<file path="src/rtl/fifo_stream_reader.sv">
// Read-side controller for Synchronous_FIFO: drains r_en/data_out into a valid/ready stream with m_last per packet (optional m_parity via STREAM_PARITY_EN).
// Latency: word read at edge k is on m_data after edge k+1; sustains one word per cycle.
// Backpressure: 2-entry skid buffer with credit-gated reads; outputs hold stable while m_valid && !m_ready.
module fifo_stream_reader #(
  parameter int DATA_W  = 8,
  parameter int PKT_LEN = 4,
  parameter int CNT_W   = 16
) (
  input  logic              clk,
  input  logic              rst,
  input  logic              en,
  input  logic              fifo_empty,
  input  logic [DATA_W-1:0] fifo_data,
  output logic              fifo_r_en,
  output logic              m_valid,
  input  logic              m_ready,
  output logic [DATA_W-1:0] m_data,
  output logic              m_last,
`ifdef STREAM_PARITY_EN
  output logic              m_parity,
`endif
  output logic [CNT_W-1:0]  word_cnt
);

  localparam int BEAT_W = (PKT_LEN > 1) ? $clog2(PKT_LEN) : 1;
  localparam logic [BEAT_W-1:0] LAST_BEAT = BEAT_W'(PKT_LEN - 1);

  typedef enum logic [1:0] {
    S_EMPTY = 2'd0,
    S_ONE   = 2'd1,
    S_TWO   = 2'd2
  } buf_state_e;

  buf_state_e        state_q, state_d;
  logic              inflight_q;
  logic [DATA_W-1:0] head_q, head_d;
  logic [DATA_W-1:0] tail_q, tail_d;
  logic              last_q, last_d;
  logic [BEAT_W-1:0] beat_q, beat_d;
  logic [CNT_W-1:0]  cnt_q, cnt_d;
  logic              push, pop;
  logic [1:0]        buf_cnt, occ;

  assign push    = inflight_q;
  assign m_valid = (state_q != S_EMPTY);
  assign pop     = m_valid && m_ready;
  assign buf_cnt = state_q;
  assign occ     = buf_cnt + {1'b0, inflight_q};

  // A pop this edge frees one slot, so a read may issue against it.
  assign fifo_r_en = rst && en && !fifo_empty && (pop ? (occ < 2'd3) : (occ < 2'd2));

  assign m_data   = head_q;
  assign m_last   = last_q;
  assign word_cnt = cnt_q;

`ifdef STREAM_PARITY_EN
  logic head_par_q, head_par_d;
  logic tail_par_q, tail_par_d;

  assign m_parity = head_par_q;
`endif

  always_comb begin
    state_d = state_q;
    head_d  = head_q;
    tail_d  = tail_q;
    beat_d  = beat_q;
    cnt_d   = cnt_q;
`ifdef STREAM_PARITY_EN
    head_par_d = head_par_q;
    tail_par_d = tail_par_q;
`endif
    if (pop) begin
      cnt_d  = cnt_q + 1'b1;
      beat_d = (beat_q == LAST_BEAT) ? '0 : beat_q + 1'b1;
    end
    case (state_q)
      S_EMPTY: begin
        if (push) begin
          head_d  = fifo_data;
          state_d = S_ONE;
`ifdef STREAM_PARITY_EN
          head_par_d = ^fifo_data;
`endif
        end
      end
      S_ONE: begin
        if (push && !pop) begin
          tail_d  = fifo_data;
          state_d = S_TWO;
`ifdef STREAM_PARITY_EN
          tail_par_d = ^fifo_data;
`endif
        end else if (!push && pop) begin
          state_d = S_EMPTY;
        end else if (push && pop) begin
          head_d = fifo_data;
`ifdef STREAM_PARITY_EN
          head_par_d = ^fifo_data;
`endif
        end
      end
      S_TWO: begin
        if (pop) begin
          head_d  = tail_q;
          state_d = S_ONE;
`ifdef STREAM_PARITY_EN
          head_par_d = tail_par_q;
`endif
        end
      end
      default: state_d = S_EMPTY;
    endcase
    // Head beat index always equals the beat counter, so decode from its next value.
    last_d = (state_d != S_EMPTY) && (beat_d == LAST_BEAT);
  end

  always_ff @(posedge clk or negedge rst) begin
    if (!rst) begin
      state_q    <= S_EMPTY;
      inflight_q <= 1'b0;
      head_q     <= '0;
      tail_q     <= '0;
      last_q     <= 1'b0;
      beat_q     <= '0;
      cnt_q      <= '0;
    end else begin
      state_q    <= state_d;
      inflight_q <= fifo_r_en;
      head_q     <= head_d;
      tail_q     <= tail_d;
      last_q     <= last_d;
      beat_q     <= beat_d;
      cnt_q      <= cnt_d;
    end
  end

`ifdef STREAM_PARITY_EN
  always_ff @(posedge clk or negedge rst) begin
    if (!rst) begin
      head_par_q <= 1'b0;
      tail_par_q <= 1'b0;
    end else begin
      head_par_q <= head_par_d;
      tail_par_q <= tail_par_d;
    end
  end
`endif

  // The read credit rule must never let a word land while both entries are full.
  assert property (@(posedge clk) disable iff (!rst) !(state_q == S_TWO && inflight_q));

endmodule

</file>
<file path="config.mk">
export PLATFORM = asap7
export DESIGN_NAME = fifo_stream_reader
export DESIGN_NICKNAME = d
export VERILOG_FILES = /design/src/rtl/fifo_stream_reader.sv
export SDC_FILE = /design/constraint.sdc
export NUM_CORES = 1
export LEC_CHECK = 0
export ABC_AREA = 1
export BUFFER_PORTS_ARGS = -buffer_cell BUFx4_ASAP7_75t_R
export CORE_MARGIN = 1
export CORE_UTILIZATION = 62
export CORNER = WC
export CTS_BUF_LIST = BUFx4_ASAP7_75t_R BUFx8_ASAP7_75t_R
export DETAILED_ROUTE_END_ITERATION = 16
export PLACE_DENSITY = 0.92
export REMOVE_ABC_BUFFERS = 1
export SETUP_SLACK_MARGIN = 15.0
export SLEW_MARGIN = 30
export SYNTH_ARGS = -nofsm -noshare
export SYNTH_HDL_FRONTEND = slang
export SYNTH_SLANG_ARGS = --single-unit
</file>
<file path="constraint.sdc">
# times in ps, capacitances in fF
create_clock -name clk -period 1118 [get_ports clk]
set_input_delay 55.9 -clock clk [delete_from_list [all_inputs] [get_ports clk]]
set_output_delay 55.9 -clock clk [all_outputs]
set_load 3 [all_outputs]
</file>
Word level (Yosys, flattened, before mapping)
Index checks and enable logic that the tools add are counted. Widths: inputs -> output; s select.

Reductions and logical operators: 17. Shifts and indexed selects: 0. Muxes and demuxes: 14. Equality and inequality tests: 9. Add/sub/neg operators: 3. $mul: 0. $lt $le $gt $ge: 2. Div/mod/pow operators: 0. Bitwise logic cells: 0.

Operators by type and width (number): $mux 8 (5); $pmux 8 s3 (1); $add 16x1->16 const B (1); $mux 2 (6); $ne 2x2->1 const B (5); $logic_and 1x1->1 (8); $eq 2x2->1 const B (3); $pmux 2 s3 (1); $reduce_and 6->1 (1); $lt 2x2->1 const B (2); $reduce_bool 2->1 (2); $logic_not 1->1 (3); $reduce_bool 3->1 (1); $add 2x1->2 (1); $add 2x1->2 const B (1); $eq 2x1->1 const B (1); $logic_not 2->1 (1); $reduce_and 2->1 (1); $mux 1 (1).

Bits in read-only memories: 0. Output and inout port bits: 27. Bits of input ports: 13. RAM bits: 0. Memories kept: 0. Latch bits: 0. Register bits: 38. Logic and storage cells: 52.

Logic depth before layout (Yosys ltp)
Gate-level depths: netlist of run 1.

Depth after elaboration: 8. Mapped depth: 7. Mapped depth without buffers: 7.

Least setup slack after synthesis of run 1
Ideal clock, no wire load.

Path type: register to output. From: reg state_q[0], in the netlist buf_cnt[0]. To: out fifo_r_en. Buffers on the path: 2. Slack: 714.8 ps. Data required time: 1062.1 ps. Stages on the path, launching flop included: 7. Arrival: 347.3 ps. Cells stage by stage: DFFASRHQNx1 > NOR2x1 > AND3x1 > BUFx2 > INVx1 > OA211x2 > BUFx2.

Longest elaborated chain between the ends: 4. Elaborated cells between the ends (all ways): 7. Those cells by class: add/sub: 1; order compare: 2; mux: 1; reduce/logical: 3.

Ends and longest elaborated chain: start, declared (line 34) `buf_state_e state_q, state_d;`; start signal, assigned (line 129) `state_q <= state_d;`; $add 2x1->2 or $reduce_bool 2->1 (tied branches) (line 48, 45); $lt 2x2->1 or $logic_and 1x1->1 (tied branches) (line 51, 46); $mux 1 (*) (line 51) `assign fifo_r_en = rst && en && !fifo_empty && (pop ? (occ < 2'd3) : (occ < 2'd2));`; $logic_and 1x1->1 (*) (line 51); end, declared (line 14) `output logic fifo_r_en,`.

Every way passes the cells marked *; elsewhere a longest branch is shown, timed or not.

Worst setup path in the final report of run 1
Same ends and word-level chain as after synthesis.

==> results of run 1 <==
path summary, 6_finish.rpt:
| check | end | slack (ps) |
|---|---|---|
| worst min register to register | word_cnt[11]$_DFFE_PN0P_ | 85 |
| max in group asynchronous | tail_q[6]$_DFFE_PN0P_ | 1052 |
| worst max-delay path | fifo_r_en | 579 |
| worst min-delay path | word_cnt[3]$_DFFE_PN0P_ | 19 |
| min in group clk | tail_q[3]$_DFFE_PN0P_ | 20 |
| worst max register to register | m_data[1]$_DFFE_PN0P_ | 699 |
logic make-up after synthesis:
| kind of cell | share of synthesized area, % |
|---|---|
| flops | 51.9 |
| other cells | 0.158 |
| compound gates | 12.4 |
| simple gates | 22.1 |
| xor+xnor | 6.36 |
| buf+inv | 7.09 |
state kept, by name, indices dropped and copies added (netlist names):
name,count
beat_q,2
m_data,8
inflight_q,1
m_last,1
tail_q,8
word_cnt,16
buf_cnt,2
metal layers:
metal	track usage, %	wire length (um)	vias to the layer above
M6	0	0	0
M1	-	-	700
M7	0	0	-
M5	3.17	19	0
M3	14.9	211	119
M2	15.9	147	936
M4	2.92	50	26
power breakdown:
| group | switching (mW) | internal (mW) |
|---|---|---|
| Combinational | 0.0191 | 0.0228 |
| Sequential | 0.00788 | 0.0411 |
| Clock | 0.00907 | 0.00879 |
| Total | 0.0360 | 0.0727 |
final cells by class:
type / instances / area [um^2]
Clock buffer: 7 / 0.714
Inverter: 34 / 1.52
Tap cell: 48 / 1.40
Timing Repair Buffer: 44 / 4.43
Sequential cell: 38 / 14.4
Fill cell: 205 / 7.57
Multi-Input combinational cell: 112 / 11.3
Tie cell: 38 / 1.66
stage by stage:
step	instances	hold WS, ps
finish	321	19.0
global route	321	16.2
CTS	317	18.1
detailed placement	309	85.8
global placement	309	84.9
floorplan	222	27.7
cell usage in the layout, fill, tap and decap left out:
cell type | Yosys | routed
AND2x2 | 4 | 4
AND3x1 | 4 | 4
AO21x1 | 27 | 27
AO21x2 | 1 | 1
AOI21x1 | 4 | 4
BUFx2 | 3 | 1
BUFx3 | 1 | 3
BUFx4 | 0 | 46
BUFx4f | 0 | 1
DFFASRHQNx1 | 38 | 38
INVx1 | 32 | 32
INVx2 | 2 | 2
NAND2x1 | 8 | 8
NAND2x2 | 3 | 3
NAND3x1 | 1 | 1
NOR2x1 | 42 | 42
NOR3x1 | 1 | 1
NOR3x2 | 1 | 1
OA211x2 | 1 | 1
OA21x2 | 4 | 4
TIEHIx1 | 1 | 38
XOR2x2 | 11 | 11
==> results.txt, run 1 <==
Vias -> 1781
Cell Rows -> 24
Cells after Synth -> 190
Fin area -> 35.5 um^2
Max_cap viols -> 0
Power per cell area -> 3070 mW/mm^2
Area leader, netlist -> DFFASRHQNx1
Top delay family on crit path -> flip-flops
Pwr Total -> 0.109 mW
Post-Synthesis Cell Area -> 27.8 um^2
Setup TNS -> 0 ps
Routed Antenna Nets -> 0
CTS Root Cell -> BUFx4
DRC -> 0
Sequential element share of the synthesized area -> 51.9%
Ant diodes -> 0
First drt pass iteration count -> 2
# port buffers -> 39
Final worst-path cycle share -> 48.2%
Chip width -> 8.69 um
Yosys reg bits -> 38
Top post-synthesis cells by area -> DFFASRHQNx1 52%, NOR2x1 13%, AO21x1 8.5%, XOR2x2 6.4%, INVx1 5.0%
Overall Global Routing Usage -> 7.50%
Final setup viols -> 0
Predominant post-synthesis flop cell -> DFFASRHQNx1
Worst path bufs/invs -> 3
Tightest Hold Check Type -> input pin to asynchronous set/reset pin
DR iter-0 viols -> 30
Maximum clock path buffer count -> 2
Final Core Density -> 82.4%
Dpl hpwl -> 328 um
Asr flop ratio synth -> 100%
Netlist cell types -> 21
Slowest-stage cell, CP -> DFFASRHQNx1
CTS clk-pin slew, worst paths -> 31 ps
Hold buffer count at cts -> 1
Synthesis-to-layout area growth -> 27.8%
Min Tclk post-route -> 539 ps
Crit. Startpoint -> buf_cnt[0]$_DFF_PN0_
Total grt overflow -> 0
Initial Util -> 64.5%
Max Freq -> 1850 MHz
RSZ-0062 raised after global routing -> false
Die Height -> 8.69 um
Synth top cells by count -> 42 x NOR2x1, 38 x DFFASRHQNx1, 32 x INVx1, 27 x AO21x1, 11 x XOR2x2
Count leader, synth -> NOR2x1
Critical path launch point type -> register
Max incr delay on CP -> 121 ps
Largest net degree at the start of global routing -> 40
Yosys warnings -> 1
Worst-path cell chain -> NOR2x1 -> AND3x1 -> BUFx3 -> INVx1 -> OA211x2 -> BUFx4
Pre-CTS WS -> 629 ps
H-tree depth -> 2
Number of setup buffers added after CTS -> 0
Core Area -> 43.0 um^2
Depth of the most critical reg-to-reg path -> 7
Endpoints failing hold -> 0
Reg2reg start -> buf_cnt[1]$_DFF_PN0_
Leakage -> 371 nW
Global-route wire length before repair -> 730 um
Vias in the first global route -> 1688
Post-Route WL -> 429 um
WP data arrival -> 483 ps
Clock Sinks -> 38
Final max-slew violation count -> 0
Status -> completed
Critical Path Stages -> 6
I/O Pins -> 40
Insertion delay to the later sink of the worst-skew pair -> 78 ps
Avg Cell Area, Syn -> 0.146 um^2
Worst setup margin -> 579 ps
CTS tree -> done
Routed WL per cell -> 1.34 um
CP required -> 1062 ps
Worst Tran Pin Value -> 140 ps
Placed Area -> 34.3 um^2
Top-area cell type share of the netlist area -> 51.9%
Worst Setup End Kind -> output pin
VDD IR-drop max -> 0.771 mV
CP Max Fanout -> 7
Vias per std cell -> 5.55
Final GP Congestion -> 0.490
Clk_skew -> 5.21 ps
CP Class -> register to output pin
TritonCTS buffer count -> 5
Slew headroom -> 56.3%
Post-CTS sizing -> 0
Fin nets -> 286
Die area -> 75.5 um^2
Share of cells above drive strength 1 -> 28.6%
(Power assumes the default switching activity.)
==> run 2, diff against run 1 <==
--- a/config.mk
+++ b/config.mk
@@ -5,14 +5,14 @@
 export SDC_FILE = /design/constraint.sdc
 export NUM_CORES = 1
 export LEC_CHECK = 0
-export ABC_AREA = 1
+export ABC_AREA = 0
 export BUFFER_PORTS_ARGS = -buffer_cell BUFx4_ASAP7_75t_R
 export CORE_MARGIN = 1
-export CORE_UTILIZATION = 62
+export CORE_UTILIZATION = 58
 export CORNER = WC
 export CTS_BUF_LIST = BUFx4_ASAP7_75t_R BUFx8_ASAP7_75t_R
 export DETAILED_ROUTE_END_ITERATION = 16
-export PLACE_DENSITY = 0.92
+export PLACE_DENSITY = 0.87
 export REMOVE_ABC_BUFFERS = 1
 export SETUP_SLACK_MARGIN = 15.0
 export SLEW_MARGIN = 30
==> constraint.sdc (replaced) <==
# times in ps, capacitances in fF
create_clock -name clk -period 550 [get_ports clk]
set_input_delay 27.5 -clock clk [delete_from_list [all_inputs] [get_ports clk]]
set_output_delay 27.5 -clock clk [all_outputs]
set_load 3 [all_outputs]
==> results.txt, run 2 <==
Share of cells above drive strength 1 -> 31.9%
Vias in the first global route -> 1926
Setup TNS -> 0 ps
CP Max Fanout -> 15
Dpl hpwl -> 355 um
Total grt overflow -> 0
Status -> completed
Placed Area -> 35.1 um^2
Adder-Cell Fraction of Synth Area -> 0%
Main combinational cell family by area after synthesis -> simple AND/OR/NAND/NOR gates
Crit. Startpoint -> buf_cnt[1]$_DFF_PN0_
Count leader, synth -> INVx1
Depth of the most critical reg-to-reg path -> 4
Critical path launch point type -> register
Most common cell after layout, fill and taps aside -> BUFx4
H-tree depth -> 2
Top-area cell type share of the netlist area -> 50.1%
FILL cells -> 235
Yosys warnings -> 1
Switching pwr -> 0.0798 mW
Number of setup buffers added after CTS -> 0
Sw Ratio -> 34.2%
Initial Util -> 61.1%
# port buffers -> 39
DRT M2 WL -> 159 um
Worst setup margin -> 66.2 ps
Ant diodes -> 0
Clk_skew -> 4.78 ps
I/O Pins -> 40
Asr flop ratio synth -> 100%
M4 Wirelength -> 43 um
Routed Antenna Nets -> 0
Yosys reg bits -> 38
Final GP Congestion -> 0.543
M3 WL -> 249 um
Vias -> 1960
Global-route wire length before repair -> 823 um
DR iter-0 viols -> 38
CP Class -> register to output pin
Part of the power in the clock network -> 16.9%
Top post-synthesis cells by area -> DFFASRHQNx1 50%, INVx1 6.2%, OR3x1 6.1%, XNOR2x2 5.6%, AO21x1 4.3%
Post-Route WL -> 486 um
Worst Tran Pin Value -> 201 ps
VDD IR-drop max -> 1.56 mV
Final worst-path cycle share -> 88.0%
Insertion delay to the later sink of the worst-skew pair -> 79 ps
Vias per std cell -> 5.85
CP required -> 523 ps
Complex-gate fraction of the synthesized area -> 12.8%
Hold path start -> en
Final max-slew violation count -> 0
RSZ-0062 raised after global routing -> false
Final setup viols -> 0
Fin nets -> 297
Max_cap viols -> 0
CTS Root Cell -> BUFx4
Post-Synthesis Cell Area -> 28.8 um^2
Synthesis-to-layout area growth -> 27.7%
Avg Cell Area, Syn -> 0.144 um^2
Predominant post-synthesis flop cell -> DFFASRHQNx1
R2r setup slk -> 74 ps
Sequential element share of the synthesized area -> 50.1%
Die Height -> 9.04 um
Min Tclk post-route -> 484 ps
Worst Setup End Kind -> output pin
CTS clk-pin slew, worst paths -> 34 ps
Leakage -> 336 nW
Slew headroom -> 37.2%
TritonCTS buffer count -> 5
Core Area -> 47.0 um^2
Worst setup path end -> fifo_r_en
Routed WL per cell -> 1.45 um
Post-CTS sizing -> 0
Largest net degree at the start of global routing -> 39
Part of the power in registers -> 43.6%
Cells after Synth -> 199
Synth top cells by count -> 41 x INVx1, 38 x DFFASRHQNx1, 20 x OR3x1, 14 x AO21x1
CTS tree -> done
Fin Hold WS -> 6.88 ps
Reg2reg start -> buf_cnt[0]$_DFF_PN0_
Max Freq -> 2070 MHz
Pre-CTS WS -> 79.1 ps
Clock Sinks -> 38
Netlist cell types -> 24
Area leader, netlist -> DFFASRHQNx1
Xor-xnor portion of the synthesized cell area -> 9.23%
First drt pass iteration count -> 4
Pint -> 0.153 mW
Die area -> 81.7 um^2
Overall Global Routing Usage -> 8.13%
Number of flip-flops in the largest register -> 16
Endpoints failing hold -> 0
Simple-gate share of the synthesized area -> 18.9%
DRC -> 0
Tightest Hold Check Type -> input pin to register
Maximum clock path buffer count -> 2
Most frequent cells in the layout -> 44 x BUFx4, 41 x INVx1, 38 x DFFASRHQNx1, 38 x TIEHIx1, 20 x OR3x1
Cell Rows -> 25
Worst reg2reg path endpoint -> word_cnt[12]$_DFFE_PN0P_
Power per cell area -> 6350 mW/mm^2
WP data arrival -> 456 ps
Fin area -> 36.7 um^2
Share of total power in combinational logic -> 39.5%
Chip width -> 9.04 um
## run 2: how the worst min path moves through the flow
stage | to | slack (ps) | cells after the start
final | inflight_q$_DFF_PN0_ | 7 | 3
after global routing | inflight_q$_DFF_PN0_ | 4 | 3
after CTS | inflight_q$_DFF_PN0_ | 5 | 3
after detailed placement | word_cnt[4]$_DFFE_PN0P_ | 64 | 1
after global placement | word_cnt[4]$_DFFE_PN0P_ | 64 | 1
after floorplan | beat_q[0]$_DFF_PN0_ | -0.7 | 0
## run 2: power groups by stage
stage	Combinational, mW	Sequential, mW	Clock (mW)
after global routing	0.0969	0.103	0.0415
after floorplan	0.0622	0.100	0
after CTS	0.0925	0.101	0.0400
after detailed placement	0.0911	0.103	0
final	0.0921	0.101	0.0395
after global placement	0.0900	0.102	0
## run 2: final cells by class
class / instances / area, um^2 / area share (%)
Multi-Input combinational cell: 110 / 11.8 / 32.0
Clock buffer: 6 / 0.685 / 1.87
Sequential cell: 38 / 14.4 / 39.2
Tap cell: 50 / 1.46 / 3.97
Inverter: 41 / 1.79 / 4.88
Clock inverter: 2 / 0.146 / 0.397
Timing Repair Buffer: 50 / 4.80 / 13.1
Tie cell: 38 / 1.66 / 4.53
## run 2: stage by stage
stage / utilization (%) / std cells / power [mW]
finish: 78.1 / 335 / 0.233
floorplan: - / 227 / 0.162
global route: 78.1 / 335 / 0.241
CTS: 78.0 / 335 / 0.234
detailed placement: 74.7 / 317 / 0.194
global placement: 74.7 / 317 / 0.192
## run 2: cell families (layout without fill, tap and decap cells)
group	count (synthesis)	after routing
buf+inv	50	99
compound gates	36	36
flops	38	38
xor+xnor	16	16
other cells	1	38
simple gates	58	58
## run 2: layer usage
metal | global-route usage (%) | vias to the layer above | part of all wire (%)
M1 | - | 762 | -
M2 | 16.3 | 1045 | 33
M3 | 16.8 | 120 | 51
M4 | 2.45 | 33 | 8.8
M5 | 4.36 | 0 | 7.2
M6 | 0 | 0 | 0
M7 | 0 | - | 0
## run 2: repair_timing
item | CTS | global route
setup endpoints to repair | 0 | 0
endpoints found under the hold margin | 46 | 0
hold buffers | 10 | 0
## run 2: worst max-delay path: stages, from the launching register on
cell         delay (ps)
DFFASRHQNx1          95
BUFx2                64
INVx1                38
OR4x1                72
AND4x1               35
OA21x2               27
BUFx4                45
==> run 3, diff against run 2 <==
--- a/config.mk
+++ b/config.mk
@@ -13,7 +13,6 @@
 export CTS_BUF_LIST = BUFx4_ASAP7_75t_R BUFx8_ASAP7_75t_R
 export DETAILED_ROUTE_END_ITERATION = 16
 export PLACE_DENSITY = 0.87
-export REMOVE_ABC_BUFFERS = 1
 export SETUP_SLACK_MARGIN = 15.0
 export SLEW_MARGIN = 30
 export SYNTH_ARGS = -nofsm -noshare
==> results.txt, run 3 (synthesis results as in run 2) <==
M3 WL -> 244 um
Max_cap viols -> 0
Routed WL per cell -> 1.47 um
Clock Sinks -> 38
Vias -> 1977
Sw Ratio -> 33.6%
# port buffers -> 39
Most common cell after layout, fill and taps aside -> BUFx4
Tightest Hold Check Type -> input pin to register
Setup TNS -> 0 ps
Largest net degree at the start of global routing -> 39
DP Cell Count -> 317
Most frequent cells in the layout -> 45 x BUFx4, 41 x INVx1, 38 x DFFASRHQNx1, 38 x TIEHIx1, 20 x OR3x1
DRT M2 WL -> 163 um
Power per cell area -> 6360 mW/mm^2
DR iter-0 viols -> 54
Final Core Density -> 78.1%
Chip width -> 9.04 um
M4 Wirelength -> 57 um
Die area -> 81.7 um^2
Max incr delay on CP -> 96 ps
Final max-slew violation count -> 0
Share of total power in combinational logic -> 39.4%
Synthesis-to-layout area growth -> 27.7%
Share of cells above drive strength 1 -> 31.9%
CTS Root Cell -> BUFx4
Worst setup margin -> 60.2 ps
Die Height -> 9.04 um
Vias per std cell -> 5.90
First drt pass iteration count -> 3
DRC -> 0
Pre-CTS WS -> 80.3 ps
Global-route wire length before repair -> 842 um
Initial Util -> 61.1%
VDD IR-drop max -> 1.34 mV
Switching pwr -> 0.0785 mW
Maximum clock path buffer count -> 2
Worst Setup End Kind -> output pin
Worst Tran Pin Value -> 198 ps
Leakage -> 336 nW
H-tree depth -> 2
Non-Filler Instances -> 335
CTS tree -> done
Min Tclk post-route -> 490 ps
Insertion delay to the later sink of the worst-skew pair -> 81 ps
Depth of the most critical reg-to-reg path -> 4
Part of the power in the clock network -> 17.3%
Critical path launch point type -> register
Part of the power in registers -> 43.2%
Final GP Congestion -> 0.526
CP Max Fanout -> 15
Core Area -> 47.0 um^2
Max Freq -> 2040 MHz
Final setup viols -> 0
Slowest-stage cell, CP -> DFFASRHQNx1
Dpl hpwl -> 361 um
Clk_skew -> 5.36 ps
Fin Hold WS -> 6.82 ps
CP Class -> register to output pin
Cell Rows -> 25
Fin nets -> 297
RSZ-0062 raised after global routing -> false
Top delay family on crit path -> buffers and inverters
CP required -> 523 ps
WP data arrival -> 462 ps
Worst path bufs/invs -> 3
Worst-path cell chain -> BUFx2 -> INVx1 -> OR4x1 -> AND4x1 -> OA21x2 -> BUFx4
Endpoints failing hold -> 0
Overall Global Routing Usage -> 8.30%
Ant diodes -> 0
Routed Antenna Nets -> 0
Final worst-path cycle share -> 89.0%
I/O Pins -> 40
TritonCTS buffer count -> 5
Number of flip-flops in the largest register -> 16
Hold path cells -> 3
Slew headroom -> 38.2%
CTS clk-pin slew, worst paths -> 33 ps
Pint -> 0.155 mW
Critical Path Stages -> 6
Status -> completed
Post-Route WL -> 491 um
FILL cells -> 233
Vias in the first global route -> 1951
Total grt overflow -> 0
## run 3: cell count changes in the layout (fill, tap and decap cells not counted), sizes merged
| cell | delta |
|---|---|
| BUF | +1 |
| INV | -1 |
## run 3: repair_timing
item	CTS	global route
setup buffers	0	0
hold endpoints to repair	46	0
hold buffers	10	0
resized for setup	0	0
endpoints found under the setup margin	0	0
## run 3: final timing paths
kind | startpoint | slack, ps | endpoint
worst max-delay path | buf_cnt[1]$_DFF_PN0_ | 60 | fifo_r_en
worst min-delay path | en | 7 | inflight_q$_DFF_PN0_
worst max register to register | buf_cnt[0]$_DFF_PN0_ | 73 | word_cnt[12]$_DFFE_PN0P_
worst min register to register | m_data[0]$_DFFE_PN0P_ | 99 | m_data[0]$_DFFE_PN0P_
max in group asynchronous | rst | 480 | m_data[7]$_DFFE_PN0P_
min in group asynchronous | rst | 27 | word_cnt[5]$_DFFE_PN0P_
## run 3: worst register-to-register path, delay by kind of cell (launching register included)
| kind | cells | stage delay [ps] |
|---|---|---|
| flops | 1 | 132 |
| xor+xnor | 1 | 46 |
| simple gates | 3 | 273 |
## run 3: layout make-up
cell class	count	area [um^2]	area share, %
multi-input cells	110	11.8	32.0
tie cells	38	1.66	4.53
flip-flops and latches	38	14.4	39.2
clock buffers	7	0.787	2.14
inverters	41	1.79	4.88
clock inverters	1	0.0583	0.159
well taps	50	1.46	3.97
repair buffers	50	4.80	13.1
## run 3: power groups by stage
stage | sequential (mW) | clock (mW) | combinational, mW
floorplan | 0.0997 | 0 | 0.0643
global placement | 0.102 | 0 | 0.0901
detailed placement | 0.102 | 0 | 0.0911
CTS | 0.101 | 0.0407 | 0.0925
global route | 0.102 | 0.0426 | 0.0963
finish | 0.101 | 0.0405 | 0.0921
## run 3: layer usage
metal  part of all wire (%)  GRT usage, %  vias up
M1                        -             -      759
M2                       33          17.5     1059
M3                       50          15.9      126
M4                       12          3.54       33
M5                      5.3          4.03        0
M6                        0             0        0
M7                        0             0        -
## run 3: stage by stage
| step | power [mW] | instance area (um^2) |
|---|---|---|
| after CTS | 0.234 | 36.7 |
| after floorplan | 0.164 | 30.4 |
| after global routing | 0.241 | 36.7 |
| after global placement | 0.192 | 35.1 |
| final | 0.234 | 36.7 |
| after detailed placement | 0.193 | 35.1 |
